This design was run with modified .lib files in place of the original ASAP7 PDK's. Gate delays, capacitances and power were changed (see the excerpt below), so these are not the results of the original ASAP7. The PDK's .lef, .gds and wire RC files are unchanged.

$ cat config.mk
export PLATFORM = asap7
export DESIGN_NAME = cdb_wb_arbiter
export DESIGN_NICKNAME = d
export VERILOG_FILES = /design/src/rtl/riscv_ooo_pkg.sv /design/src/rtl/wb_fifo.sv /design/src/rtl/cdb_wb_arbiter.sv
export SDC_FILE = /design/constraint.sdc
export NUM_CORES = 1
export LEC_CHECK = 0
export BUFFER_PORTS_ARGS = -buffer_cell BUFx2_ASAP7_75t_R
export CORE_ASPECT_RATIO = 0.5
export CORE_MARGIN = 2
export CORE_UTILIZATION = 63
export CORNER = WC
export CTS_CLUSTER_SIZE = 28
export DETAILED_ROUTE_END_ITERATION = 10
export PLACE_DENSITY = 0.93
export SYNTH_ARGS = -nofsm -noshare
export SYNTH_HDL_FRONTEND = slang
export SYNTH_SLANG_ARGS = --single-unit
export WC_NLDM_LIB_FILES = /design/modified/asap7sc7p5t_AO_RVT_SS_nldm_211120.lib /design/modified/asap7sc7p5t_INVBUF_RVT_SS_nldm_220122.lib /design/modified/asap7sc7p5t_OA_RVT_SS_nldm_211120.lib /design/modified/asap7sc7p5t_SIMPLE_RVT_SS_nldm_211120.lib /design/modified/asap7sc7p5t_SEQ_RVT_SS_nldm_220123.lib
$ cat constraint.sdc
# times in ps, capacitances in fF
create_clock -name clk -period 510 [get_ports clk]
set_input_delay 25.5 -clock clk [delete_from_list [all_inputs] [get_ports clk]]
set_output_delay 25.5 -clock clk [all_outputs]
set_load 1 [all_outputs]
$ cat src/rtl/riscv_ooo_pkg.sv
// Shared definitions for the out-of-order writeback path.
//   NUM_FU / CDB_PORTS : number of functional units and broadcast slots
//   FU_ALU0/ALU1/LSU   : functional-unit index constants
//   cdb_entry_t        : one buffered writeback {result, pc, tag}
//   fu_next()          : round-robin successor over the three FUs
package riscv_ooo_pkg;

    localparam int NUM_FU     = 3;
    localparam int CDB_PORTS  = 2;
    localparam int CDB_DATA_W = 32;
    localparam int CDB_TAG_W  = 6;

    localparam logic [1:0] FU_ALU0 = 2'd0;
    localparam logic [1:0] FU_ALU1 = 2'd1;
    localparam logic [1:0] FU_LSU  = 2'd2;

    typedef struct packed {
        logic [CDB_DATA_W-1:0] result;
        logic [CDB_DATA_W-1:0] pc;
        logic [CDB_TAG_W-1:0]  tag;
    } cdb_entry_t;

    function automatic logic [1:0] fu_next(input logic [1:0] idx);
        return (idx == FU_LSU) ? FU_ALU0 : idx + 2'd1;
    endfunction

endpackage

$ cat src/rtl/wb_fifo.sv
// Synchronous FIFO buffering one functional unit's writeback results.
//   clk, rst     : clock, synchronous active-high reset
//   flush        : drop every buffered entry (pointers return to zero)
//   enq/enq_data : write one entry when not full
//   deq          : retire the head entry when not empty
//   head         : current head entry (combinational view of storage)
//   full/empty   : status derived from the registered pointers only
module wb_fifo #(
    parameter int DEPTH = 2,
    parameter int WIDTH = 32
) (
    input  logic             clk,
    input  logic             rst,
    input  logic             flush,
    input  logic             enq,
    input  logic [WIDTH-1:0] enq_data,
    input  logic             deq,
    output logic [WIDTH-1:0] head,
    output logic             full,
    output logic             empty
);

    localparam int AW = $clog2(DEPTH);

    // One extra pointer bit tells a full FIFO apart from an empty one.
    logic [AW:0]      wr_ptr_reg;
    logic [AW:0]      rd_ptr_reg;
    logic [WIDTH-1:0] mem [DEPTH];

    logic do_enq;
    logic do_deq;

    assign full   = (wr_ptr_reg[AW] != rd_ptr_reg[AW]) &&
                    (wr_ptr_reg[AW-1:0] == rd_ptr_reg[AW-1:0]);
    assign empty  = (wr_ptr_reg == rd_ptr_reg);
    assign do_enq = enq && !full && !flush && !rst;
    assign do_deq = deq && !empty;
    assign head   = mem[rd_ptr_reg[AW-1:0]];

    always_ff @(posedge clk) begin
        if (rst || flush) begin
            wr_ptr_reg <= '0;
            rd_ptr_reg <= '0;
        end else begin
            if (do_enq) wr_ptr_reg <= wr_ptr_reg + 1'b1;
            if (do_deq) rd_ptr_reg <= rd_ptr_reg + 1'b1;
        end
    end

    // Storage carries no reset; validity is tracked by the pointers alone.
    always_ff @(posedge clk) begin
        if (do_enq) mem[wr_ptr_reg[AW-1:0]] <= enq_data;
    end

endmodule

$ cat src/rtl/cdb_wb_arbiter.sv
// Writeback scheduler: three FU result FIFOs share two registered CDB slots.
//   clk, rst          : clock, synchronous active-high reset (beats flush_i)
//   flush_i           : mispredict flush, empties all FIFOs and the CDB slots
//   fu_valid_i/ready_o: per-FU handshake, ready = FIFO not full (0 in reset)
//   fuN_result/pc/tag : per-FU result payload
//   cdb_valid/src/result/pc/tag_o : two registered broadcast slots
// Build option: define LSU_PRIO_EN to give a nonempty LSU FIFO slot 0 every
// cycle, with FU0/FU1 sharing the remaining slot(s) round-robin.
// DATA_W/TAG_W must match the widths carried in cdb_entry_t.
module cdb_wb_arbiter
    import riscv_ooo_pkg::*;
#(
    parameter int DATA_W     = CDB_DATA_W,
    parameter int TAG_W      = CDB_TAG_W,
    parameter int FIFO_DEPTH = 2
) (
    input  logic                        clk,
    input  logic                        rst,
    input  logic                        flush_i,
    input  logic [2:0]                  fu_valid_i,
    output logic [2:0]                  fu_ready_o,
    input  logic [DATA_W-1:0]           fu0_result_i,
    input  logic [DATA_W-1:0]           fu0_pc_i,
    input  logic [TAG_W-1:0]            fu0_tag_i,
    input  logic [DATA_W-1:0]           fu1_result_i,
    input  logic [DATA_W-1:0]           fu1_pc_i,
    input  logic [TAG_W-1:0]            fu1_tag_i,
    input  logic [DATA_W-1:0]           fu2_result_i,
    input  logic [DATA_W-1:0]           fu2_pc_i,
    input  logic [TAG_W-1:0]            fu2_tag_i,
    output logic [1:0]                  cdb_valid_o,
    output logic [1:0][1:0]             cdb_src_o,
    output logic [1:0][DATA_W-1:0]      cdb_result_o,
    output logic [1:0][DATA_W-1:0]      cdb_pc_o,
    output logic [1:0][TAG_W-1:0]       cdb_tag_o
);

    cdb_entry_t             fu_entry [NUM_FU];
    cdb_entry_t             fifo_head [NUM_FU];
    logic [NUM_FU-1:0]      full;
    logic [NUM_FU-1:0]      empty;
    logic [NUM_FU-1:0]      enq;
    logic [NUM_FU-1:0]      deq;

    logic [1:0]             rr_reg;
    logic [1:0]             rr_next;
    logic [1:0]             grant_vld;
    logic [1:0][1:0]        grant_idx;

    assign fu_entry[0] = '{result: fu0_result_i, pc: fu0_pc_i, tag: fu0_tag_i};
    assign fu_entry[1] = '{result: fu1_result_i, pc: fu1_pc_i, tag: fu1_tag_i};
    assign fu_entry[2] = '{result: fu2_result_i, pc: fu2_pc_i, tag: fu2_tag_i};

    // Ready comes from registered fullness only, so a full FIFO refuses input
    // even in a cycle where its head is being granted.
    assign fu_ready_o = rst ? 3'b000 : ~full;
    assign enq        = fu_valid_i & fu_ready_o & {NUM_FU{!flush_i}};

    generate
        for (genvar gi = 0; gi < NUM_FU; gi++) begin : g_fifo
            wb_fifo #(
                .DEPTH (FIFO_DEPTH),
                .WIDTH ($bits(cdb_entry_t))
            ) u_fifo (
                .clk      (clk),
                .rst      (rst),
                .flush    (flush_i),
                .enq      (enq[gi]),
                .enq_data (fu_entry[gi]),
                .deq      (deq[gi]),
                .head     (fifo_head[gi]),
                .full     (full[gi]),
                .empty    (empty[gi])
            );
        end
    endgenerate

    always_comb begin
        logic [1:0] cand;
        logic [1:0] cnt;
        grant_vld = '0;
        grant_idx = '0;
        deq       = '0;
        rr_next   = rr_reg;
        cnt       = 2'd0;
`ifdef LSU_PRIO_EN
        if (!empty[FU_LSU]) begin
            grant_vld[0] = 1'b1;
            grant_idx[0] = FU_LSU;
            deq[FU_LSU]  = 1'b1;
            cnt          = 2'd1;
        end
        // rr_reg only ever holds FU_ALU0 or FU_ALU1 in this build.
        cand = {1'b0, rr_reg[0]};
        for (int k = 0; k < 2; k++) begin
            if (!empty[cand] && cnt < 2'(CDB_PORTS)) begin
                grant_vld[cnt[0]] = 1'b1;
                grant_idx[cnt[0]] = cand;
                deq[cand]         = 1'b1;
                rr_next           = (cand == FU_ALU0) ? FU_ALU1 : FU_ALU0;
                cnt               = cnt + 2'd1;
            end
            cand = {1'b0, ~cand[0]};
        end
`else
        cand = rr_reg;
        for (int k = 0; k < NUM_FU; k++) begin
            if (!empty[cand] && cnt < 2'(CDB_PORTS)) begin
                grant_vld[cnt[0]] = 1'b1;
                grant_idx[cnt[0]] = cand;
                deq[cand]         = 1'b1;
                rr_next           = fu_next(cand);
                cnt               = cnt + 2'd1;
            end
            cand = fu_next(cand);
        end
`endif
    end

    always_ff @(posedge clk) begin
        if (rst) begin
            rr_reg       <= FU_ALU0;
            cdb_valid_o  <= '0;
            cdb_src_o    <= '0;
            cdb_result_o <= '0;
            cdb_pc_o     <= '0;
            cdb_tag_o    <= '0;
        end else if (flush_i) begin
            cdb_valid_o  <= '0;
            cdb_src_o    <= '0;
            cdb_result_o <= '0;
            cdb_pc_o     <= '0;
            cdb_tag_o    <= '0;
        end else begin
            rr_reg <= rr_next;
            for (int s = 0; s < CDB_PORTS; s++) begin
                cdb_valid_o[s]  <= grant_vld[s];
                cdb_src_o[s]    <= grant_vld[s] ? grant_idx[s] : 2'd0;
                cdb_result_o[s] <= grant_vld[s] ? fifo_head[grant_idx[s]].result : '0;
                cdb_pc_o[s]     <= grant_vld[s] ? fifo_head[grant_idx[s]].pc : '0;
                cdb_tag_o[s]    <= grant_vld[s] ? fifo_head[grant_idx[s]].tag : '0;
            end
        end
    end

endmodule

$ cat asap7_excerpts/config.mk
# Excerpt of asap7/config.mk
# The design's config.mk overrides what is set with ?=.
export DONT_USE_CELLS          = *x1p*_ASAP7* *xp*_ASAP7*
export DONT_USE_CELLS          += SDF* ICG*
export IO_PLACER_H             ?= M4
export IO_PLACER_V             ?= M5
export MIN_ROUTING_LAYER       ?= M2
export MIN_CLK_ROUTING_LAYER   ?= M4
export MAX_ROUTING_LAYER       ?= M7
$ cat asap7_excerpts/tech.lef
# Excerpt of asap7/lef/asap7_tech_1x_201209.lef
LAYER M1
  TYPE ROUTING ;
  DIRECTION VERTICAL ;
  PITCH 0.036 ;
  WIDTH 0.018 ;
END M1
LAYER M2
  TYPE ROUTING ;
  DIRECTION HORIZONTAL ;
  WIDTH 0.018 ;
  PITCH 0.045 0.036 ;
END M2
LAYER M3
  TYPE ROUTING ;
  DIRECTION VERTICAL ;
  PITCH 0.036 ;
  WIDTH 0.018 ;
END M3
LAYER M4
  TYPE ROUTING ;
  DIRECTION HORIZONTAL ;
  PITCH 0.048 ;
  WIDTH 0.024 ;
END M4
LAYER M5
  TYPE ROUTING ;
  DIRECTION VERTICAL ;
  PITCH 0.048 ;
  WIDTH 0.024 ;
END M5
LAYER M6
  TYPE ROUTING ;
  DIRECTION HORIZONTAL ;
  PITCH 0.064 ;
  WIDTH 0.032 ;
END M6
LAYER M7
  TYPE ROUTING ;
  DIRECTION VERTICAL ;
  PITCH 0.064 ;
  WIDTH 0.032 ;
  TYPE ROUTING ;
  DIRECTION VERTICAL ;
END M7
# Excerpt of asap7/lef/asap7sc7p5t_28_R_1x_220121a.lef
SITE asap7sc7p5t
  CLASS CORE ;
  SIZE 0.054 BY 0.270 ;
END asap7sc7p5t
$ cat asap7_excerpts/setRC.tcl
# Excerpt of asap7/setRC.tcl
# kohm/um and fF/um, for estimates until the routed wires are extracted.
set_layer_rc -layer M2 -resistance 4.62311E-02 -capacitance 1.84542E-01
set_layer_rc -layer M3 -resistance 3.63251E-02 -capacitance 1.53955E-01
set_layer_rc -layer M4 -resistance 2.03083E-02 -capacitance 1.89434E-01
set_layer_rc -layer M5 -resistance 1.93005E-02 -capacitance 1.71593E-01
set_layer_rc -layer M6 -resistance 1.18619E-02 -capacitance 1.76146E-01
set_layer_rc -layer M7 -resistance 1.25311E-02 -capacitance 1.47030E-01
set_wire_rc -signal -resistance 3.23151E-02 -capacitance 1.73323E-01
set_wire_rc -clock -resistance 5.13971E-02 -capacitance 1.44549E-01
$ cat asap7_excerpts/modified/cells.lib
/* Modified .lib (not the original ASAP7 values) */
/* An excerpt, not the whole library; the values are the modified ones that the flow read. Cells:
   for some kinds of gate, the type with the most instances after synthesis (run 1). It also covers
   part of the worst setup path after layout (run 1). Delay tables are given for some arcs of that
   path, cut to the rows and columns near its slews and loads. Where several tables fit an arc's
   edges, the slowest sets its delay; tables that set no delay on this path are left out. The other
   tables are samples, cut to their first index points. All files have the units and conditions of
   the first. Everything else is left out. */
/* /design/modified/asap7sc7p5t_AO_RVT_SS_nldm_211120.lib (modified) */
library (asap7sc7p5t_AO_RVT_SS_nldm_211120) {
  delay_model : table_lookup;
  capacitive_load_unit (1,ff);
  leakage_power_unit : "1pW";
  time_unit : "1ps";
  voltage_unit : "1V";
  nom_voltage : 0.63;
  lu_table_template (delay_template_7x7_x1) {
    variable_1 : input_net_transition;
    variable_2 : total_output_net_capacitance;
  }
  power_lut_template (power_template_7x7_x1) {
    variable_1 : input_transition_time;
    variable_2 : total_output_net_capacitance;
  }
  cell (AO21x1_ASAP7_75t_R) {
    area : 0.08748;
    leakage_power () {
      value : 861.608;
    }
    pin (Y) {
      direction : output;
      function : "(A1 * A2) + (B)";
      internal_power () {
        related_pin : "B";
        when : "(!A1 * !A2)";
        rise_power (power_template_7x7_x1) {
          index_1 ("5, 10, 20");
          index_2 ("0.72, 1.44");
          values ( \
            "0.0528431, 0.0545766", \
            "0.0513124, 0.053113", \
            "0.0484981, 0.0500913" \
          );
        }
      }
    }
    pin (A1) {
      direction : input;
      capacitance : 0.504216;
    }
    pin (A2) {
      direction : input;
      capacitance : 0.517687;
    }
    pin (B) {
      direction : input;
      capacitance : 0.518558;
    }
  }
  cell (AO32x1_ASAP7_75t_R) {
    area : 0.11664;
    pin (Y) {
      direction : output;
      function : "(A1 * A2 * A3) + (B1 * B2)";
      timing () {
        related_pin : "B1";
        timing_sense : positive_unate;
        timing_type : combinational;
        when : "(A1 * A2 * !A3 * B2)";
        cell_fall (delay_template_7x7_x1) {
          index_1 ("20, 40");
          index_2 ("0.72, 1.44");
          values ( \
            "33.3126, 37.1118", \
            "37.7674, 41.5533" \
          );
        }
      }
    }
    pin (A1) {
      direction : input;
      capacitance : 0.457638;
    }
    pin (A2) {
      direction : input;
      capacitance : 0.375197;
    }
    pin (A3) {
      direction : input;
      capacitance : 0.422531;
    }
    pin (B1) {
      direction : input;
      capacitance : 0.407084;
    }
    pin (B2) {
      direction : input;
      capacitance : 0.365632;
    }
  }
}
/* /design/modified/asap7sc7p5t_INVBUF_RVT_SS_nldm_220122.lib (modified) */
library (asap7sc7p5t_INVBUF_RVT_SS_nldm_211120) {
  lu_table_template (delay_template_7x7_x1) {
    variable_1 : input_net_transition;
    variable_2 : total_output_net_capacitance;
  }
  cell (BUFx2_ASAP7_75t_R) {
    area : 0.0729;
    leakage_power () {
      value : 829.796;
    }
    pin (Y) {
      direction : output;
      function : "A";
    }
    pin (A) {
      direction : input;
      capacitance : 0.400135;
    }
  }
  cell (BUFx3_ASAP7_75t_R) {
    area : 0.08748;
    pin (Y) {
      direction : output;
      function : "A";
      timing () {
        related_pin : "A";
        timing_sense : positive_unate;
        timing_type : combinational;
        cell_rise (delay_template_7x7_x1) {
          index_1 ("10, 20, 40");
          index_2 ("23.04, 46.08, 92.16");
          values ( \
            "47.7772, 80.8402, 146.846", \
            "50.2713, 83.3373, 149.346", \
            "54.789, 87.8638, 153.878" \
          );
        }
      }
    }
    pin (A) {
      direction : input;
      capacitance : 0.464289;
    }
  }
  cell (INVx1_ASAP7_75t_R) {
    area : 0.04374;
    leakage_power () {
      value : 318.221;
    }
    pin (Y) {
      direction : output;
      function : "!A";
      timing () {
        related_pin : "A";
        timing_sense : negative_unate;
        timing_type : combinational;
        cell_rise (delay_template_7x7_x1) {
          index_1 ("5, 10, 20");
          index_2 ("0.72, 1.44");
          values ( \
            "5.86226, 8.62775", \
            "6.90625, 9.69081", \
            "8.9739, 11.817" \
          );
        }
      }
    }
    pin (A) {
      direction : input;
      capacitance : 0.538252;
    }
  }
}
/* /design/modified/asap7sc7p5t_OA_RVT_SS_nldm_211120.lib (modified) */
library (asap7sc7p5t_OA_RVT_SS_nldm_211120) {
  lu_table_template (delay_template_7x7_x1) {
    variable_1 : input_net_transition;
    variable_2 : total_output_net_capacitance;
  }
  cell (OAI21x1_ASAP7_75t_R) {
    area : 0.11664;
    leakage_power () {
      value : 859.144;
    }
    pin (Y) {
      direction : output;
      function : "(!A1 * !A2) + (!B)";
      timing () {
        related_pin : "B";
        timing_sense : negative_unate;
        timing_type : combinational;
        when : "(!A1 * A2)";
        cell_fall (delay_template_7x7_x1) {
          index_1 ("20, 40");
          index_2 ("0.72, 1.44");
          values ( \
            "14.8176, 17.8557", \
            "19.3288, 23.2931" \
          );
        }
      }
    }
    pin (A1) {
      direction : input;
      capacitance : 1.03852;
    }
    pin (A2) {
      direction : input;
      capacitance : 0.883111;
    }
    pin (B) {
      direction : input;
      capacitance : 1.17924;
    }
  }
}
/* /design/modified/asap7sc7p5t_SIMPLE_RVT_SS_nldm_211120.lib (modified) */
library (asap7sc7p5t_SIMPLE_RVT_SS_nldm_211120) {
  lu_table_template (delay_template_7x7_x1) {
    variable_1 : input_net_transition;
    variable_2 : total_output_net_capacitance;
  }
  power_lut_template (power_template_7x7_x1) {
    variable_1 : input_transition_time;
    variable_2 : total_output_net_capacitance;
  }
  cell (AND2x2_ASAP7_75t_R) {
    area : 0.08748;
    leakage_power () {
      value : 1355.08;
    }
    pin (Y) {
      direction : output;
      function : "(A * B)";
      timing () {
        related_pin : "A";
        timing_sense : positive_unate;
        timing_type : combinational;
        cell_rise (delay_template_7x7_x1) {
          index_1 ("5, 10, 20");
          index_2 ("1.44, 2.88");
          values ( \
            "23.2319, 27.8902", \
            "24.4026, 29.0586", \
            "26.5533, 31.1948" \
          );
        }
      }
    }
    pin (A) {
      direction : input;
      capacitance : 0.398271;
    }
    pin (B) {
      direction : input;
      capacitance : 0.436445;
    }
  }
  cell (MAJx2_ASAP7_75t_R) {
    area : 0.13122;
    leakage_power () {
      value : 2179.43;
    }
    pin (Y) {
      direction : output;
      function : "(A * B) + (A * C) + (B * C)";
      timing () {
        related_pin : "A";
        timing_sense : positive_unate;
        timing_type : combinational;
        cell_rise (delay_template_7x7_x1) {
          index_1 ("5, 10");
          index_2 ("1.44, 2.88");
          values ( \
            "18.7089, 22.1837", \
            "19.6089, 23.074" \
          );
        }
      }
    }
    pin (A) {
      direction : input;
      capacitance : 0.433586;
    }
    pin (B) {
      direction : input;
      capacitance : 0.816059;
    }
    pin (C) {
      direction : input;
      capacitance : 0.688444;
    }
  }
  cell (NAND2x1_ASAP7_75t_R) {
    area : 0.08748;
    leakage_power () {
      value : 815.92;
    }
    pin (Y) {
      direction : output;
      function : "(!A) + (!B)";
      timing () {
        related_pin : "A";
        timing_sense : negative_unate;
        timing_type : combinational;
        cell_rise (delay_template_7x7_x1) {
          index_1 ("5, 10, 20");
          index_2 ("0.72, 1.44");
          values ( \
            "12.5298, 16.5029", \
            "13.9062, 17.9133", \
            "16.8674, 20.8503" \
          );
        }
      }
    }
    pin (A) {
      direction : input;
      capacitance : 0.749168;
    }
    pin (B) {
      direction : input;
      capacitance : 0.7488;
    }
  }
  cell (NOR2x1_ASAP7_75t_R) {
    area : 0.08748;
    leakage_power () {
      value : 852.094;
    }
    pin (Y) {
      direction : output;
      function : "(!A * !B)";
      timing () {
        related_pin : "A";
        timing_sense : negative_unate;
        timing_type : combinational;
        cell_rise (delay_template_7x7_x1) {
          index_1 ("5, 10, 20");
          index_2 ("0.72, 1.44");
          values ( \
            "9.06405, 12.0866", \
            "10.1249, 13.1699", \
            "11.9614, 15.0292" \
          );
        }
      }
      internal_power () {
        related_pin : "B";
        rise_power (power_template_7x7_x1) {
          index_1 ("5, 10, 20");
          index_2 ("0.72, 1.44");
          values ( \
            "0.155785, 0.158052", \
            "0.151608, 0.154328", \
            "0.148238, 0.150451" \
          );
        }
      }
    }
    pin (A) {
      direction : input;
      capacitance : 0.902597;
    }
    pin (B) {
      direction : input;
      capacitance : 0.917428;
    }
  }
  cell (OR3x1_ASAP7_75t_R) {
    area : 0.08748;
    leakage_power () {
      value : 913.322;
    }
    pin (Y) {
      direction : output;
      function : "(A) + (B) + (C)";
      timing () {
        related_pin : "A";
        timing_sense : positive_unate;
        timing_type : combinational;
        cell_rise (delay_template_7x7_x1) {
          index_1 ("5, 10, 20");
          index_2 ("0.72, 1.44, 2.88");
          values ( \
            "17.3257, 21.7149, 30.1256", \
            "18.8964, 23.3072, 31.7575", \
            "22.0288, 26.4162, 34.7704" \
          );
        }
      }
    }
    pin (A) {
      direction : input;
      capacitance : 0.378934;
    }
    pin (B) {
      direction : input;
      capacitance : 0.352523;
    }
    pin (C) {
      direction : input;
      capacitance : 0.352883;
    }
  }
  cell (XNOR2x1_ASAP7_75t_R) {
    area : 0.17496;
    pin (Y) {
      direction : output;
      function : "(A * B) + (!A * !B)";
      timing () {
        related_pin : "A";
        timing_sense : positive_unate;
        timing_type : combinational;
        when : "B";
        cell_rise (delay_template_7x7_x1) {
          index_1 ("40, 80");
          index_2 ("2.88, 5.76, 11.52");
          values ( \
            "44.6945, 54.0602, 71.7044", \
            "54.1221, 63.6262, 81.5551" \
          );
        }
      }
    }
    pin (A) {
      direction : input;
      capacitance : 1.10055;
    }
    pin (B) {
      direction : input;
      capacitance : 1.10752;
    }
  }
  cell (XOR2x2_ASAP7_75t_R) {
    area : 0.16038;
    leakage_power () {
      value : 2205.33;
    }
    pin (Y) {
      direction : output;
      function : "(A * !B) + (!A * B)";
    }
    pin (A) {
      direction : input;
      capacitance : 0.669331;
    }
    pin (B) {
      direction : input;
      capacitance : 0.711913;
    }
  }
}
/* /design/modified/asap7sc7p5t_SEQ_RVT_SS_nldm_220123.lib (modified) */
library (asap7sc7p5t_SEQ_RVT_SS_nldm_220123) {
  lu_table_template (delay_template_7x7) {
    variable_1 : input_net_transition;
    variable_2 : total_output_net_capacitance;
  }
  power_lut_template (passive_power_template_7x1) {
    variable_1 : input_transition_time;
  }
  cell (DFFHQNx1_ASAP7_75t_R) {
    area : 0.2916;
    leakage_power () {
      value : 2487.11;
    }
    pin (QN) {
      direction : output;
      function : "IQN";
      timing () {
        related_pin : "CLK";
        timing_sense : non_unate;
        timing_type : rising_edge;
        cell_rise (delay_template_7x7) {
          index_1 ("10, 20");
          index_2 ("1.44, 2.88, 5.76");
          values ( \
            "60.3191, 69.958, 86.2107", \
            "63.1491, 72.7843, 89.0436" \
          );
        }
      }
    }
    pin (CLK) {
      direction : input;
      capacitance : 0.366243;
      internal_power () {
        when : "(!D * !QN)";
        fall_power (passive_power_template_7x1) {
          index_1 ("5, 10");
          values ( \
            "0.234677, 0.233583" \
          );
        }
      }
    }
    pin (D) {
      direction : input;
      capacitance : 0.430275;
    }
    ff (IQN,IQNN) {
      clocked_on : "CLK";
      next_state : "!D";
    }
  }
}
(results with the modified .lib)
## Word level (Yosys, flattened, before mapping)

Memory sizes are Yosys's and may differ from the RTL's. A register that Yosys moved wholly into a read port is not among the register bits.
Index checks and enable logic that the tools add are counted.

- Output and inout port bits: 149
- Memories: 3
- Input bits: 216
- RAM bits: 420
- Flip-flop bits (word level): 160

Memory list:

| name | words | width | rd ports | clocked after Yosys merged registers in | write ports | RTL line | RTL |
|---|---|---|---|---|---|---|---|
| g_fifo[0].u_fifo.mem | 2 | 70 | 1 | 1 | 1 | wb_fifo.sv:28 | `logic [WIDTH-1:0] mem [DEPTH];` |
| g_fifo[1].u_fifo.mem | 2 | 70 | 1 | 1 | 1 | wb_fifo.sv:28 |  |
| g_fifo[2].u_fifo.mem | 2 | 70 | 1 | 1 | 1 | wb_fifo.sv:28 |  |

- Reductions and logical operators: 37
- Eq/ne operators: 13
- $lt $le $gt $ge: 14
- Add/sub/neg operators: 10
- Mux-type cells: 58
- Bitwise operators: 12

Operators with widths:

| cell | number |
|---|---|
| $bmux 70 s2 | 2 |
| $mux 70 | 4 |
| $mux 2 | 12 |
| $logic_and 1x1->1 | 22 |
| $mux 1 | 22 |
| $add 2x1->2 const B | 10 |
| $mux 3 | 4 |
| $logic_not 1->1 | 10 |
| $lt 2x3->1 const B | 3 |
| $bwmux 4 | 2 |
| $mux 4 | 2 |
| $and 3x3->3 | 2 |
| $bmux 1 s2 | 3 |
| $demux 1 s2 | 3 |
| $eq 2x2->1 | 3 |
| $eq 2x2->1 const B | 3 |
| $ge 2x1->1 const B | 3 |
| $ge 3x3->1 const B | 2 |
| $not 2->3 | 2 |
| $or 3x3->3 | 2 |
| $reduce_or 3->1 | 2 |
| $demux 2 s1 | 2 |
| $lt 1x2->1 const B | 2 |
| $lt 2x2->1 const B | 2 |
| 12 further kinds | 20 |

## Depth between registers and ports, before layout

Gate-level depths: netlist (run 1).

- Depth in word-level cells: 17
- Depth in mapped cells: 10
- Gate-level depth less buffers: 6

## Cells and area by module

A second synthesis (run 1) with hierarchy kept.

- Cells, all modules: 3130
- Area, all modules: 394.097 um^2

Modules (own cells, without submodules):

| module | cells an instance | instances | area each (um^2) | seq. area each (um^2) |
|---|---|---|---|---|
| wb_fifo (g_fifo[0].u_fifo ...) | 726 | 2 | 92.991 | 42.282 |
| cdb_wb_arbiter | 951 | 1 | 114.351 | 43.157 |
| wb_fifo (g_fifo[1].u_fifo) | 727 | 1 | 93.764 | 42.282 |

## Worst setup path after synthesis (run 1)

Ideal clock, no wire load.

- Path type: reg2reg
- From: register g_fifo[2].u_fifo.rd_ptr_reg[0]
- To: register cdb_result_o[12] (netlist bit)
- Path slack: 169.6 ps
- Data arrival time: 320.0 ps
- Buffers on the path: 2
- Period minus slack after synthesis: 340.4 ps
- Stages on the path, launching flop included: 9
- Required time: 489.6 ps
- Path through: DFFHQNx1 -> XNOR2x1 -> AND2x2 -> OA21x2 -> AO21x1 -> NOR3x1 -> BUFx2 -> AO32x1 -> BUFx2

- Cells in the longest elaborated chain, start to end: 17
- Elaborated cells between the ends (all ways): 46
- Those cells by class: add/sub: 1; order compare: 6; eq/ne: 1; mux: 27; bitwise: 4; reduce/logical: 7

Ends and longest elaborated chain:

| what | RTL line | RTL |
|---|---|---|
| start: declaration | wb_fifo.sv:27 | `logic [AW:0] rd_ptr_reg;` |
| start signal: assignment | wb_fifo.sv:46 | `if (do_deq) rd_ptr_reg <= rd_ptr_reg + 1'b1;` |
| $eq 2x2->1 (*) | wb_fifo.sv:35 | `assign empty = (wr_ptr_reg == rd_ptr_reg);` |
| $bmux 1 s2 | cdb_wb_arbiter.sv:108 | `if (!empty[cand] && cnt < 2'(CDB_PORTS)) begin` |
| $mux 1 (not written as such) | cdb_wb_arbiter.sv:108 |  |
| $mux 1 | cdb_wb_arbiter.sv:108 |  |
| $lt 2x2->1 | cdb_wb_arbiter.sv:108 |  |
| $logic_and 1x1->1 | cdb_wb_arbiter.sv:108 |  |
| $mux 2 | cdb_wb_arbiter.sv:108 |  |
| $lt 1x2->1 (not written as such) / $ge 1x1->1 (equally long branches) | cdb_wb_arbiter.sv:109, cdb_wb_arbiter.sv:110 |  |
| $logic_and 1x1->1 (not written as such) | cdb_wb_arbiter.sv:109, cdb_wb_arbiter.sv:110 |  |
| $mux 2 (not written as such) | cdb_wb_arbiter.sv:110 | `grant_idx[cnt[0]] = cand;` |
| $demux 2 s1 | cdb_wb_arbiter.sv:110 |  |
| $bwmux 4 | cdb_wb_arbiter.sv:110 |  |
| $mux 4 | cdb_wb_arbiter.sv:108 |  |
| $not 2->3 (not written as such) | cdb_wb_arbiter.sv:139 | `cdb_result_o[s] <= grant_vld[s] ? fifo_head[grant_idx[s]].result : '0;` |
| $bmux 70 s2 | cdb_wb_arbiter.sv:139 |  |
| $mux 70 (2 in series) | - |  |
| end signal: indexed assignment | cdb_wb_arbiter.sv:139 |  |
| end: declaration | cdb_wb_arbiter.sv:33 | `output logic [1:0][DATA_W-1:0] cdb_result_o,` |

Mark *: on every way between the ends. The rest lies on a longest branch, timed or not. The select of a mux whose other input is x is not followed.
A chain may end at the register's enable or synchronous reset.

## Worst setup path after layout (run 1)

- From: register g_fifo[2].u_fifo.wr_ptr_reg[0]
- To: register cdb_pc_o[7] (netlist bit)

- Cells in the longest elaborated chain, start to end: 17
- Elaborated cells between the ends (all ways): 46
- Those cells by class: add/sub: 1; order compare: 6; eq/ne: 1; mux: 27; bitwise: 4; reduce/logical: 7

Ends and longest elaborated chain:

| what | RTL line | RTL |
|---|---|---|
| start: declaration | wb_fifo.sv:26 | `logic [AW:0] wr_ptr_reg;` |
| start signal: assignment | wb_fifo.sv:45 | `if (do_enq) wr_ptr_reg <= wr_ptr_reg + 1'b1;` |
| $eq 2x2->1 (*) | wb_fifo.sv:35 |  |
| $bmux 1 s2 | cdb_wb_arbiter.sv:108 |  |
| $mux 1 (not written as such) | cdb_wb_arbiter.sv:108 |  |
| $mux 1 | cdb_wb_arbiter.sv:108 |  |
| $lt 2x2->1 | cdb_wb_arbiter.sv:108 |  |
| $logic_and 1x1->1 | cdb_wb_arbiter.sv:108 |  |
| $mux 2 | cdb_wb_arbiter.sv:108 |  |
| $lt 1x2->1 (not written as such) / $ge 1x1->1 (equally long branches) | cdb_wb_arbiter.sv:109, cdb_wb_arbiter.sv:110 |  |
| $logic_and 1x1->1 (not written as such) | cdb_wb_arbiter.sv:109, cdb_wb_arbiter.sv:110 |  |
| $mux 2 (not written as such) | cdb_wb_arbiter.sv:110 |  |
| $demux 2 s1 | cdb_wb_arbiter.sv:110 |  |
| $bwmux 4 | cdb_wb_arbiter.sv:110 |  |
| $mux 4 | cdb_wb_arbiter.sv:108 |  |
| $not 2->3 (not written as such) | cdb_wb_arbiter.sv:140 | `cdb_pc_o[s] <= grant_vld[s] ? fifo_head[grant_idx[s]].pc : '0;` |
| $bmux 70 s2 | cdb_wb_arbiter.sv:140 |  |
| $mux 70 (2 in series) | - |  |
| end signal: indexed assignment | cdb_wb_arbiter.sv:140 |  |
| end: declaration | cdb_wb_arbiter.sv:34 | `output logic [1:0][DATA_W-1:0] cdb_pc_o,` |

Marked as above.

## Cells and area after synthesis (run 1), for the excerpt's cell types

Instances and area:

| cell | number | area of all instances (um^2) |
|---|---|---|
| AO21x1 | 713 | 62.373 |
| DFFHQNx1 | 583 | 170.003 |
| NOR2x1 | 424 | 37.092 |
| BUFx2 | 254 | 18.517 |
| AND2x2 | 229 | 20.033 |
| INVx1 | 160 | 6.998 |
| OAI21x1 | 143 | 16.680 |
| AO32x1 | 72 | 8.398 |
| BUFx3 | 31 | 2.712 |
| NAND2x1 | 10 | 0.875 |
| XOR2x2 | 8 | 1.283 |
| XNOR2x1 | 7 | 1.225 |
| OR3x1 | 7 | 0.612 |
| MAJx2 | 2 | 0.262 |
| other types (22) | 194 | 25.821 |
| all cells | 2837 | 372.884 |

## Cell delays on the worst setup path of the routed design (run 1)

Extracted parasitics: loads include the wires, and delays are computed at the effective capacitance, not at the whole load.

- Path type: reg2reg
- Launch clock arrival: 91.1 ps

Arc by arc:

| cell | arc | transitions | wire delay to the input (ps) | input transition (ps) | load capacitance (fF) | arc delay (ps) |
|---|---|---|---|---|---|---|
| DFFHQNx1 | CLK -> QN | rise -> rise | 0.0 | 16.0 | 4.24 | 79.2 |
| XNOR2x1 | A -> Y | rise -> rise | 0.2 | 61.0 | 4.96 | 56.1 |
| AO21x1 | A2 -> Y | rise -> rise | 1.0 | 83.5 | 2.58 | 40.2 |
| AO21x2 | A2 -> Y | rise -> rise | 0.2 | 32.6 | 2.45 | 30.2 |
| BUFx3 | A -> Y | rise -> rise | 0.1 | 18.7 | 62.37 | 90.7 |
| AO21x1 | A1 -> Y | rise -> rise | 25.5 | 236.1 | 2.13 | 46.4 |
| OAI21x1 | B -> Y | rise -> fall | 0.4 | 29.8 | 0.86 | 17.7 |
| AO32x1 | B1 -> Y | fall -> fall | 0.1 | 22.7 | 0.87 | 34.7 |

- Data arrival time: 513.9 ps
- Required time: 590.6 ps
- Path slack: 76.7 ps

(results with the modified .lib)
==> key figures, run 1 <==
Final layout
  • Commonest non-fill, non-tap cell in the layout: BUFx2
  • Layout filler cell count: ~1.9k
  • Share of layout cells above drive strength 1: 0.429
  • Most frequent cells in the layout: BUFx2, AO21x1, DFFHQNx1
  • Nets: 4050
  • Max reg flops: 420
  • Area Growth Syn to Fin: 23.5%
  • Antenna diodes: 0

Critical path
  • Cell mode on critical path: AO21x1
  • Worst Path Required: just under 600 ps
  • Maximum fanout along the worst path: 71
  • Crit end category: flop
  • Crit path cell chain: XNOR2x1 -> AO21x1 -> AO21x2 -> BUFx3 -> AO21x1 -> OAI21x1 -> AO32x1
  • Critical Path Source: g_fifo[2].u_fifo.wr_ptr_reg[0]$_SDFFE_PP0P_
  • Worst R2R Start: g_fifo[2].u_fifo.wr_ptr_reg[0]$_SDFFE_PP0P_
  • Critical Path AT: approximately 510 ps
  • Depth of the most critical reg-to-reg path: 7
  • Worst stage delay on the critical path: 91 ps
  • Slowest CP cell: BUFx3
  • Startpoint Class: flop
  • Critical path class: flop to flop

Die
  • Core area: 584 um2
  • Initial Util: 0.638
  • FP Rows: 63
  • IO Count: approximately 370
  • Die area: 814 um2
  • Die width: 38.4 um
  • Die Y: 21.2 um

Timing
  • Max Fclk: 2310 MHz
  • Relative slew slack: 0.256
  • Final Max Tran Viols: 0
  • Hold Vio Cnt, Final: 0
  • # setup viols final: 0
  • Setup TNS: 0 ps
  • Max Clock Skew: 10.9 ps
  • RSZ-0062 raised after global routing: no
  • Final Cycle Share: 0.850
  • Slew @ Worst Pin: 238 ps
  • Final Critical Period: about 430 ps

Synth
  • Register bit total from synthesis: roughly 580
  • Seq/Total Area, Yosys: 0.456
  • Cell Area, Synth: 373 um2
  • Post-synth ARST share: 0
  • Average size of a mapped cell: 0.131 um2
  • Commonest register cell after synthesis: DFFHQNx1
  • Syn Inst Count: ~2.8k
  • Yosys warning total: 1
  • Unique cell type count in the Yosys netlist: 36
  • Synthesized Nets: 3053

Min path
  • Hold Path Class: input pin to flop
  • Hold Path Origin: fu2_result_i[20]
  • Cells on Worst Hold Path: 5

GRT
  • Vias in the first global route: 29.0k
  • Total track usage: 0.149
  • Grt total ovfl: 0
  • First-pass GRT wire length: 15700 um
  • Largest net degree at the start of global routing: 77

Clock network
  • Clock Root Buffer: BUFx8
  • Worst skew pair latency: 91 ps
  • CTS tree: done
  • Post-CTS Hold Buffers: 635
  • Setup bufs post-CTS: 0
  • Inserted Clock Buffers: 31
  • H-Tree Depth: 1
  • Clk buf depth: 3
  • Post-CTS Resized: 0
  • # clock sinks: ~600
  • Clock-pin slew on the worst setup and hold paths: 18 ps

Route
  • WL M4: about 1700 um
  • M2 wire length: 2920 um
  • DR vias/cell: 8.10
  • Routed Antenna Nets: 0
  • Residual DRC: 0
  • Drt initial violations: 828
  • Final wirelength: 11700 um
  • Via count: 32.5k
  • Wire per inst: slightly below 3 um
  • M3 wire len: roughly 6100 um
  • Initial DRT Pass Iterations: 5

Placement
  • HPWL reported at the end of detailed placement: ~5800 um
  • Port bufs: 364
  • Gpl congestion: 0.568

Run
  • Maxcap violations: 0

Pwr
  • PwrDens: 4300 nW/um2
  • Peak VDD IR: 0.00262 V
  • Power, Total: between 0.0015 and 0.002 W
  • Leakage: roughly 3300 nW

Status
  • Status: complete, no violations
-- metrics by stage --
stage / area [um2] / util / setup WS, ps / instances / hold slack (ps)
6_report: 461 / 0.788 / 76.7 / 4017 / 3.70
5_1_grt: 461 / 0.788 / 73.9 / 4017 / 0.214
4_1_cts: 445 / 0.762 / 103 / 3803 / -43.0
3_5_place_dp: 386 / 0.661 / 108 / 3110 / 51.1
3_3_place_gp: 386 / 0.661 / 110 / 3110 / 50.8
2_1_floorplan: 373 / - / 170 / 2837 / 33.0
-- cells by family (layout without fill, tap and decap cells) --
family,count (synthesis),in the layout,synth area share
AOI/OAI and AO/OA,1079,1079,0.288
and+or+nand+nor,698,698,0.165
DFF,583,583,0.456
buffers and inverters,457,1479,0.0825
xor gates and xnor gates,18,18,0.00802
adders and majority gates,2,2,0.000704
-- layer usage --
layer,vias to the layer above,track usage,part of all wire
M5,11,0.0694,0.085
M7,-,0,0.00060
M1,11397,-,-
M2,16362,0.280,0.25
M3,3853,0.338,0.52
M4,917,0.0324,0.14
M6,8,0,0.00077
-- where the power goes --
group	internal, W	switching [W]
Clock	0.000185	0.000340
Sequential	0.000690	0.000114
Combinational	0.000314	0.000335
Total	0.00119	0.000789
-- area by class of cell --
cell class / count / area [um2] / area share
clock buffers: 44 / 11.2 / 0.0242
well taps: 158 / 4.61 / 0.0100
repair buffers: 1261 / 94.2 / 0.205
flip-flops and latches: 583 / 170 / 0.369
clock inverters: 14 / 1.39 / 0.00301
multi-input cells: 1797 / 172 / 0.374
inverters: 160 / 7.07 / 0.0154
-- worst max-delay path, delay by kind of cell (launching register included) --
kind | cells | cell delay [ps]
buf+inv | 1 | 91
flops | 1 | 79
xor+xnor | 1 | 56
compound gates | 5 | 169
-- final timing paths --
check | endpoint | slack [ps]
max reg2reg | cdb_pc_o[7]$_SDFF_PP0_ | 77
min reg2reg | g_fifo[2].u_fifo.mem[0][65]$_DFFE_PP_ | 73
max | cdb_pc_o[7]$_SDFF_PP0_ | 77
min | g_fifo[2].u_fifo.mem[1][58]$_DFFE_PP_ | 4
-- synthesized netlist by cell type, drive strengths merged, types with 3 or more instances --
cell	instances	share of area
NAND2	13	0.0035
DFFHQN	583	0.46
AO21	714	0.17
AND2	231	0.055
INV	160	0.019
AO32	72	0.023
OAI21	143	0.045
AND3	12	0.0028
OR3	7	0.0016
NOR2	425	0.10
BUF	297	0.064
XNOR2	10	0.0046
AOI21	71	0.022
AND4	3	0.00082
XOR2	8	0.0034
OA21	3	0.00082
AO22	71	0.028
OR2	3	0.00070
(Power assumes the default switching activity.)
==> run 2: changes to the inputs <==
CORE_UTILIZATION = 53   (was 63)
PLACE_DENSITY = 0.84   (was 0.93)
clock period = 368 ps   (was 510 ps; I/O delays follow)
(results with the modified .lib)
==> key figures, run 2 (synthesis results as in run 1) <==
Status
  • Status: complete, no violations (unchanged)

Timing
  • Final Cycle Share: 0.990 (was 0.850)
  • Setup TNS: 0 ps (unchanged)
  • Final Critical Period: 364 ps (was 433 ps)
  • Hold Vio Cnt, Final: 0 (unchanged)
  • Final worst slack: 3.76 ps (was 76.7 ps)
  • Relative slew slack: 0.440 (was 0.256)
  • RSZ-0062 raised after global routing: yes (was no)
  • Final Max Tran Viols: 0 (unchanged)
  • Slew @ Worst Pin: 179 ps (was 238 ps)
  • # setup viols final: 0 (unchanged)
  • Max Fclk: 2750 MHz (was 2310 MHz)
  • Max Clock Skew: 10.9 ps (about the same)

Clock network
  • Clock-pin slew on the worst setup and hold paths: 17 ps (was 18 ps)
  • Clk buf depth: 3 (unchanged)
  • Inserted Clock Buffers: 31 (unchanged)
  • # clock sinks: 583 (unchanged)
  • H-Tree Depth: 1 (unchanged)
  • Clock Root Buffer: BUFx8 (unchanged)
  • CTS tree: done (unchanged)
  • Worst skew pair latency: 92 ps (was 91 ps)

GRT
  • Total track usage: 0.124 (was 0.149)
  • First-pass GRT wire length: 15100 um (was 15700 um)
  • Grt total ovfl: 0 (unchanged)
  • Vias in the first global route: 27.9k (was 29.0k)
  • Largest net degree at the start of global routing: 71 (was 77)

Route
  • DR vias/cell: 7.56 (was 8.10)
  • Initial DRT Pass Iterations: 6 (was 5)
  • Routed Antenna Nets: 0 (unchanged)
  • Via count: 32.1k (was 32.5k)
  • M2 wire length: 3110 um (was 2920 um)
  • Final wirelength: 11400 um (was 11700 um)
  • WL M4: 1380 um (was 1680 um)
  • Drt initial violations: 994 (was 828)
  • M3 wire len: 5980 um (was 6120 um)
  • Wire per inst: 2.68 um (was 2.92 um)
  • Residual DRC: 0 (unchanged)

Min path
  • Hold Path Class: input pin to flop (unchanged)

Critical path
  • Worst Path Required: 455 ps (was 591 ps)
  • Crit end category: flop (unchanged)
  • Startpoint Class: flop (unchanged)
  • Critical Path AT: 451 ps (was 514 ps)
  • Maximum fanout along the worst path: 44 (was 71)
  • Critical path class: flop to flop (unchanged)

Die
  • Die Y: 22.8 um (was 21.2 um)
  • Die width: 41.5 um (was 38.4 um)
  • Core area: 687 um2 (was 584 um2)
  • Die area: 945 um2 (was 814 um2)
  • IO Count: 365 (unchanged)
  • FP Rows: 68 (was 63)
  • Initial Util: 0.543 (was 0.638)

Placement
  • Placed cells: 3181 (was 3110)
  • Gpl congestion: 0.584 (was 0.568)
  • Port bufs: 364 (unchanged)
  • HPWL reported at the end of detailed placement: 6540 um (was 5790 um)
  • Pre-CTS setup slack: 12.1 ps (was 108 ps)

Final layout
  • Max reg flops: 420 (unchanged)
  • Nets: 4262 (was 4050)
  • Post-route insts no fill: 4241 (was 4017)
  • Commonest non-fill, non-tap cell in the layout: BUFx2 (unchanged)
  • Share of layout cells above drive strength 1: 0.459 (was 0.429)
  • Area Growth Syn to Fin: 28.4% (was 23.5%)
  • Most frequent cells in the layout: BUFx2, AO21x1, DFFHQNx1 (unchanged)
  • Antenna diodes: 0 (unchanged)

Pwr
  • Peak VDD IR: 0.00300 V (was 0.00262 V)
  • Power, Total: 0.00272 W (was 0.00198 W)
  • Leakage: 3490 nW (was 3320 nW)
  • PwrDens: 5690 nW/um2 (was 4300 nW/um2)

Run
  • Maxcap violations: 0 (unchanged)
==> run 2: cell types whose count changed in the layout (fill, tap and decap cells not counted), moves of 3 or more <==
| cell | before | now |
|---|---|---|
| BUFx2 | 1217 | 1368 |
| BUFx3 | 21 | 56 |
| BUFx6f | 27 | 54 |
| INVx2 | 8 | 13 |
| BUFx4f | 8 | 5 |
| INVx3 | 6 | 3 |
==> run 2: final timing paths <==
kind                            slack, ps                                         from  depth (start not counted)                                     endpoint
worst min register to register         73         g_fifo[1].u_fifo.mem[0][4]$_DFFE_PP_                          2         g_fifo[1].u_fifo.mem[0][4]$_DFFE_PP_
worst max-delay path                    4  g_fifo[2].u_fifo.wr_ptr_reg[1]$_SDFFE_PP0P_                          8        g_fifo[2].u_fifo.mem[0][10]$_DFFE_PP_
worst min-delay path                    3                                      flush_i                          4  g_fifo[0].u_fifo.rd_ptr_reg[1]$_SDFFE_PP0P_
worst max register to register          4  g_fifo[2].u_fifo.wr_ptr_reg[1]$_SDFFE_PP0P_                          8        g_fifo[2].u_fifo.mem[0][10]$_DFFE_PP_
==> run 2: per-stage QoR <==
step | utilization | hold WS (ps) | cell area (um2)
finish | 0.697 | 2.67 | 479
global route | 0.697 | -0.410 | 479
CTS | 0.659 | -50.5 | 453
detailed placement | 0.572 | 43.9 | 393
global placement | 0.572 | 43.6 | 393
floorplan | - | 25.9 | 373
==> run 2: repair_timing <==
action,4_1_cts,5_1_grt
resized for setup,0,1
hold buffers,649,350
endpoints found under the setup margin,0,90
hold endpoints to repair,432,195
setup buffers,0,4
==> run 2: where the power goes <==
| part | internal [W] | switching [W] | total, W |
|---|---|---|---|
| logic | 0.000447 | 0.000453 | 0.000902 |
| clock network | 0.000258 | 0.000454 | 0.000712 |
| registers | 0.000957 | 0.000150 | 0.00111 |
==> run 2: final cells by class <==
cell class | count | area, um2
clock inverters | 14 | 0.919
flip-flops and latches | 583 | 170
clock buffers | 43 | 11.3
multi-input cells | 1797 | 172
repair buffers | 1473 | 112
inverters | 160 | 7.07
well taps | 171 | 4.99
fillers | 2579 | 208
==> run 2: metal layers <==
layer	track usage	up-vias	share of wire
M2	0.245	16549	0.27
M5	0.0495	4	0.078
M4	0.0222	673	0.12
M1	-	11818	-
M3	0.279	3021	0.53
M6	0	2	0.00018
M7	0	-	0.00053
==> run 2: critical path, stage by stage (launching register included) <==
cell and delay, ps:
DFFHQNx1 73, XOR2x2 50, NAND2x1 25, AND3x1 38, AND2x2 38, BUFx6f 31
NOR2x1 25, AO21x1 27, BUFx2 19
==> run 3: changes to the inputs <==
--- a/config.mk
+++ b/config.mk
@@ -6,12 +6,13 @@
 export NUM_CORES = 1
 export LEC_CHECK = 0
+export ABC_AREA = 1
 export BUFFER_PORTS_ARGS = -buffer_cell BUFx2_ASAP7_75t_R
 export CORE_ASPECT_RATIO = 0.5
 export CORE_MARGIN = 2
-export CORE_UTILIZATION = 53
+export CORE_UTILIZATION = 54
 export CORNER = WC
 export CTS_CLUSTER_SIZE = 28
 export DETAILED_ROUTE_END_ITERATION = 10
-export PLACE_DENSITY = 0.84
+export PLACE_DENSITY = 0.85
 export SYNTH_ARGS = -nofsm -noshare
 export SYNTH_HDL_FRONTEND = slang
==> constraint.sdc (replaced) <==
# times in ps, capacitances in fF
create_clock -name clk -period 368 [get_ports clk]
set_input_delay 18.4 -clock clk [delete_from_list [all_inputs] [get_ports clk]]
set_output_delay 18.4 -clock clk [all_outputs]
set_load 10 [all_outputs]
(results with the modified .lib)
==> key figures, run 3 <==
Critical path
  • Worst Path Required: 441 ps (was 455 ps)
  • Worst stage delay on the critical path: 65 ps (was 73 ps)
  • Crit end category: flop (unchanged)
  • Maximum fanout along the worst path: 7 (was 44)
  • Startpoint Class: flop (unchanged)
  • Critical Path AT: 441 ps (was 451 ps)
  • Crit path cell chain: BUFx3 -> NOR2x1 -> NOR2x2 -> AOI21x1 -> NOR2x1 -> NAND2x2 -> NOR2x2 -> BUFx6f -> NAND3x2 -> AOI21x1 -> BUFx6f -> BUFx12f -> BUFx12f -> NAND3x2 -> NAND2x2 (was XOR2x2 -> NAND2x1 -> AND3x1 -> AND2x2 -> BUFx6f -> NOR2x1 -> AO21x1 -> BUFx2)
  • Sum of buffers and inverters on the critical path: 5 (was 2)
  • Critical path class: flop to flop (unchanged)
  • Slowest CP cell: DFFHQNx1 (unchanged)
  • CP top delay family: simple AND/OR/NAND/NOR gates (unchanged)

Timing
  • Max Fclk: 2710 MHz (was 2750 MHz)
  • Max Clock Skew: 9.12 ps (was 10.9 ps)
  • RSZ-0062 raised after global routing: yes (unchanged)
  • Final worst slack: -0.460 ps (was 3.76 ps)
  • # setup viols final: 2 (was 0)
  • Final Critical Period: 368 ps (was 364 ps)
  • Final Cycle Share: 1.00 (was 0.990)
  • Slew @ Worst Pin: 155 ps (was 179 ps)
  • Hold Slack: 5.17 ps (was 2.67 ps)
  • Setup TNS: -0.666 ps (was 0 ps)
  • Final Max Tran Viols: 0 (unchanged)
  • Relative slew slack: 0.517 (was 0.440)
  • Hold Vio Cnt, Final: 0 (unchanged)

Status
  • Status: finished, violations left (was complete, no violations)
  • Failing checks: setup timing

Synth
  • Seq/Total Area, Yosys: 0.406 (was 0.456)
  • Yosys top cell area share: 0.406 (was 0.456)
  • Syn Inst Count: 3446 (was 2837)
  • Top-count cell post-synth: NOR2x1 (was AO21x1)
  • Synth top cells by count: NOR2x1, AO21x1, DFFHQNx1 (was AO21x1, DFFHQNx1, NOR2x1)
  • Average size of a mapped cell: 0.122 um2 (was 0.131 um2)
  • Cell Area, Synth: 419 um2 (was 373 um2)
  • Commonest register cell after synthesis: DFFHQNx1 (unchanged)
  • Cell taking the most area after synthesis: DFFHQNx1 (unchanged)
  • Top cells by area, synth: DFFHQNx1, NOR2x1, AO21x1, AOI21x1, INVx1 (was DFFHQNx1, AO21x1, NOR2x1, AND2x2, BUFx2)
  • Unique cell type count in the Yosys netlist: 28 (was 36)
  • Synthesized Nets: 3662 (was 3053)
  • Register bit total from synthesis: 583 (unchanged)
  • Post-synth ARST share: 0 (unchanged)
  • Yosys warning total: 1 (unchanged)

Final layout
  • Nets: 4924 (was 4262)
  • Layout filler cell count: 2678 (was 2579)
  • Max reg flops: 420 (unchanged)
  • Commonest non-fill, non-tap cell in the layout: BUFx2 (unchanged)
  • Area of the multi-input gates: 209 um2 (was 172 um2)
  • Final Cell Area: 539 um2 (was 479 um2)
  • Most frequent cells in the layout: BUFx2, NOR2x1, AO21x1 (was BUFx2, AO21x1, DFFHQNx1)
  • Storage cell area: 170 um2 (about the same)
  • Fin util: 0.706 (was 0.697)
  • Share of layout cells above drive strength 1: 0.366 (was 0.459)
  • Area Growth Syn to Fin: 28.7% (was 28.4%)
  • Antenna diodes: 0 (unchanged)

Route
  • Drt initial violations: 783 (was 994)
  • DR vias/cell: 7.28 (was 7.56)
  • M2 wire length: 3390 um (was 3110 um)
  • WL M4: 1640 um (was 1380 um)
  • Initial DRT Pass Iterations: 6 (unchanged)
  • Final wirelength: 13000 um (was 11400 um)
  • Residual DRC: 0 (unchanged)
  • M3 wire len: 6980 um (was 5980 um)
  • Via count: 35.8k (was 32.1k)
  • Wire per inst: 2.64 um (was 2.68 um)
  • Routed Antenna Nets: 0 (unchanged)

Pwr
  • PwrDens: 5260 nW/um2 (was 5690 nW/um2)
  • Sequential Power Share: 0.388 (was 0.407)
  • Logic gate share of total power: 0.339 (was 0.331)
  • Clk pwr share: 0.273 (was 0.262)
  • Peak VDD IR: 0.00282 V (was 0.00300 V)
  • Switching pwr: 0.00120 W (was 0.00106 W)
  • Leakage: 4160 nW (was 3490 nW)
  • Switching Share: 0.422 (was 0.388)
  • Power, Total: 0.00284 W (was 0.00272 W)
  • Internal power: 0.00164 W (was 0.00166 W)

Die
  • Die width: 43.4 um (was 41.5 um)
  • Initial Util: 0.548 (was 0.543)
  • Die Y: 23.7 um (was 22.8 um)
  • FP Rows: 72 (was 68)
  • Core area: 764 um2 (was 687 um2)
  • Die area: 1030 um2 (was 945 um2)
  • IO Count: 365 (unchanged)

Placement
  • Gpl congestion: 0.585 (was 0.584)
  • Port bufs: 364 (unchanged)
  • Dpl cell area: 455 um2 (was 393 um2)
  • HPWL reported at the end of detailed placement: 7720 um (was 6540 um)

Clock network
  • Clock Root Buffer: BUFx8 (unchanged)
  • Inserted Clock Buffers: 34 (was 31)
  • H-Tree Depth: 2 (was 1)
  • Clock-pin slew on the worst setup and hold paths: 20 ps (was 17 ps)
  • Worst skew pair latency: 85 ps (was 92 ps)
  • # clock sinks: 583 (unchanged)
  • CTS tree: done (unchanged)
  • Clk buf depth: 3 (unchanged)

GRT
  • First-pass GRT wire length: 18300 um (was 15100 um)
  • Vias in the first global route: 33.8k (was 27.9k)
  • Largest net degree at the start of global routing: 41 (was 71)
  • Grt total ovfl: 0 (unchanged)
  • Total track usage: 0.139 (was 0.124)

Min path
  • Hold Path Class: input pin to flop (unchanged)

Run
  • Maxcap violations: 0 (unchanged)
[run 3: layer usage]
metal / GRT usage / vias up / share of wire
M3: 0.324 / 3238 / 0.54
M4: 0.0291 / 732 / 0.13
M1: - / 13228 / -
M5: 0.0579 / 4 / 0.073
M2: 0.259 / 18574 / 0.26
M7: 0 / - / 0
M6: 0 / 0 / 0.000077
[run 3: power by group through the flow]
stage,Clock (W),Combinational [W],Sequential [W]
global placement,0,0.000765,0.00110
detailed placement,0,0.000778,0.00110
CTS,0.000747,0.000889,0.00109
global route,0.000798,0.000996,0.00111
finish,0.000775,0.000961,0.00110
floorplan,0,0.000657,0.00108
[run 3: layout make-up]
class	count	share of cell area
Sequential cell	583	0.315
Tap cell	181	0.00979
Clock buffer	45	0.0224
Inverter	529	0.0434
Clock inverter	14	0.00373
Timing Repair inverter	1	0.000108
Multi-Input combinational cell	2101	0.387
Timing Repair Buffer	1458	0.218
[run 3: cell families after synthesis]
logic type / share of synthesized area
XOR/XNOR: 0.000383
flip-flops: 0.406
buffers and inverters: 0.100
AND/OR/NAND/NOR: 0.283
AO/OA/AOI/OAI: 0.211
[run 3: worst reg2reg max path, stage delays in order (launching register included)]
cell and delay (ps):
DFFHQNx1 65, BUFx3 23, NOR2x1 14, NOR2x2 15
AOI21x1 18, NOR2x1 16, NAND2x2 26, NOR2x2 22
BUFx6f 24, NAND3x2 15, AOI21x1 16, BUFx6f 20
BUFx12f 19, BUFx12f 22, NAND3x2 30, NAND2x2 12
[run 3: final timing paths]
path	depth (start not counted)	slack, ps	endpoint	start
worst min-delay path	5	5	g_fifo[2].u_fifo.mem[1][0]$_DFFE_PP_	fu2_tag_i[0]
worst max-delay path	15	-0.5	cdb_pc_o[24]$_SDFF_PP0_	g_fifo[1].u_fifo.wr_ptr_reg[1]$_SDFFE_PP0P_
worst max register to register	15	-0.5	cdb_pc_o[24]$_SDFF_PP0_	g_fifo[1].u_fifo.wr_ptr_reg[1]$_SDFFE_PP0P_
worst min register to register	1	73	g_fifo[0].u_fifo.wr_ptr_reg[1]$_SDFFE_PP0P_	g_fifo[0].u_fifo.wr_ptr_reg[1]$_SDFFE_PP0P_
[run 3: what timing repair did]
action,in CTS,in global routing
setup endpoints to repair,39,178
setup buffers,2,33
resized for setup,4,69
pin swaps,2,23
hold buffers,806,44
gates cloned,0,3
endpoints found under the hold margin,428,35
[run 3: stage by stage]
step / instances / setup WS, ps
5_1_grt: 4912 / -11.6
2_1_floorplan: 3446 / 1.70
3_5_place_dp: 3965 / -3.72
6_report: 4912 / -0.460
4_1_cts: 4832 / 2.28
3_3_place_gp: 3965 / 3.42
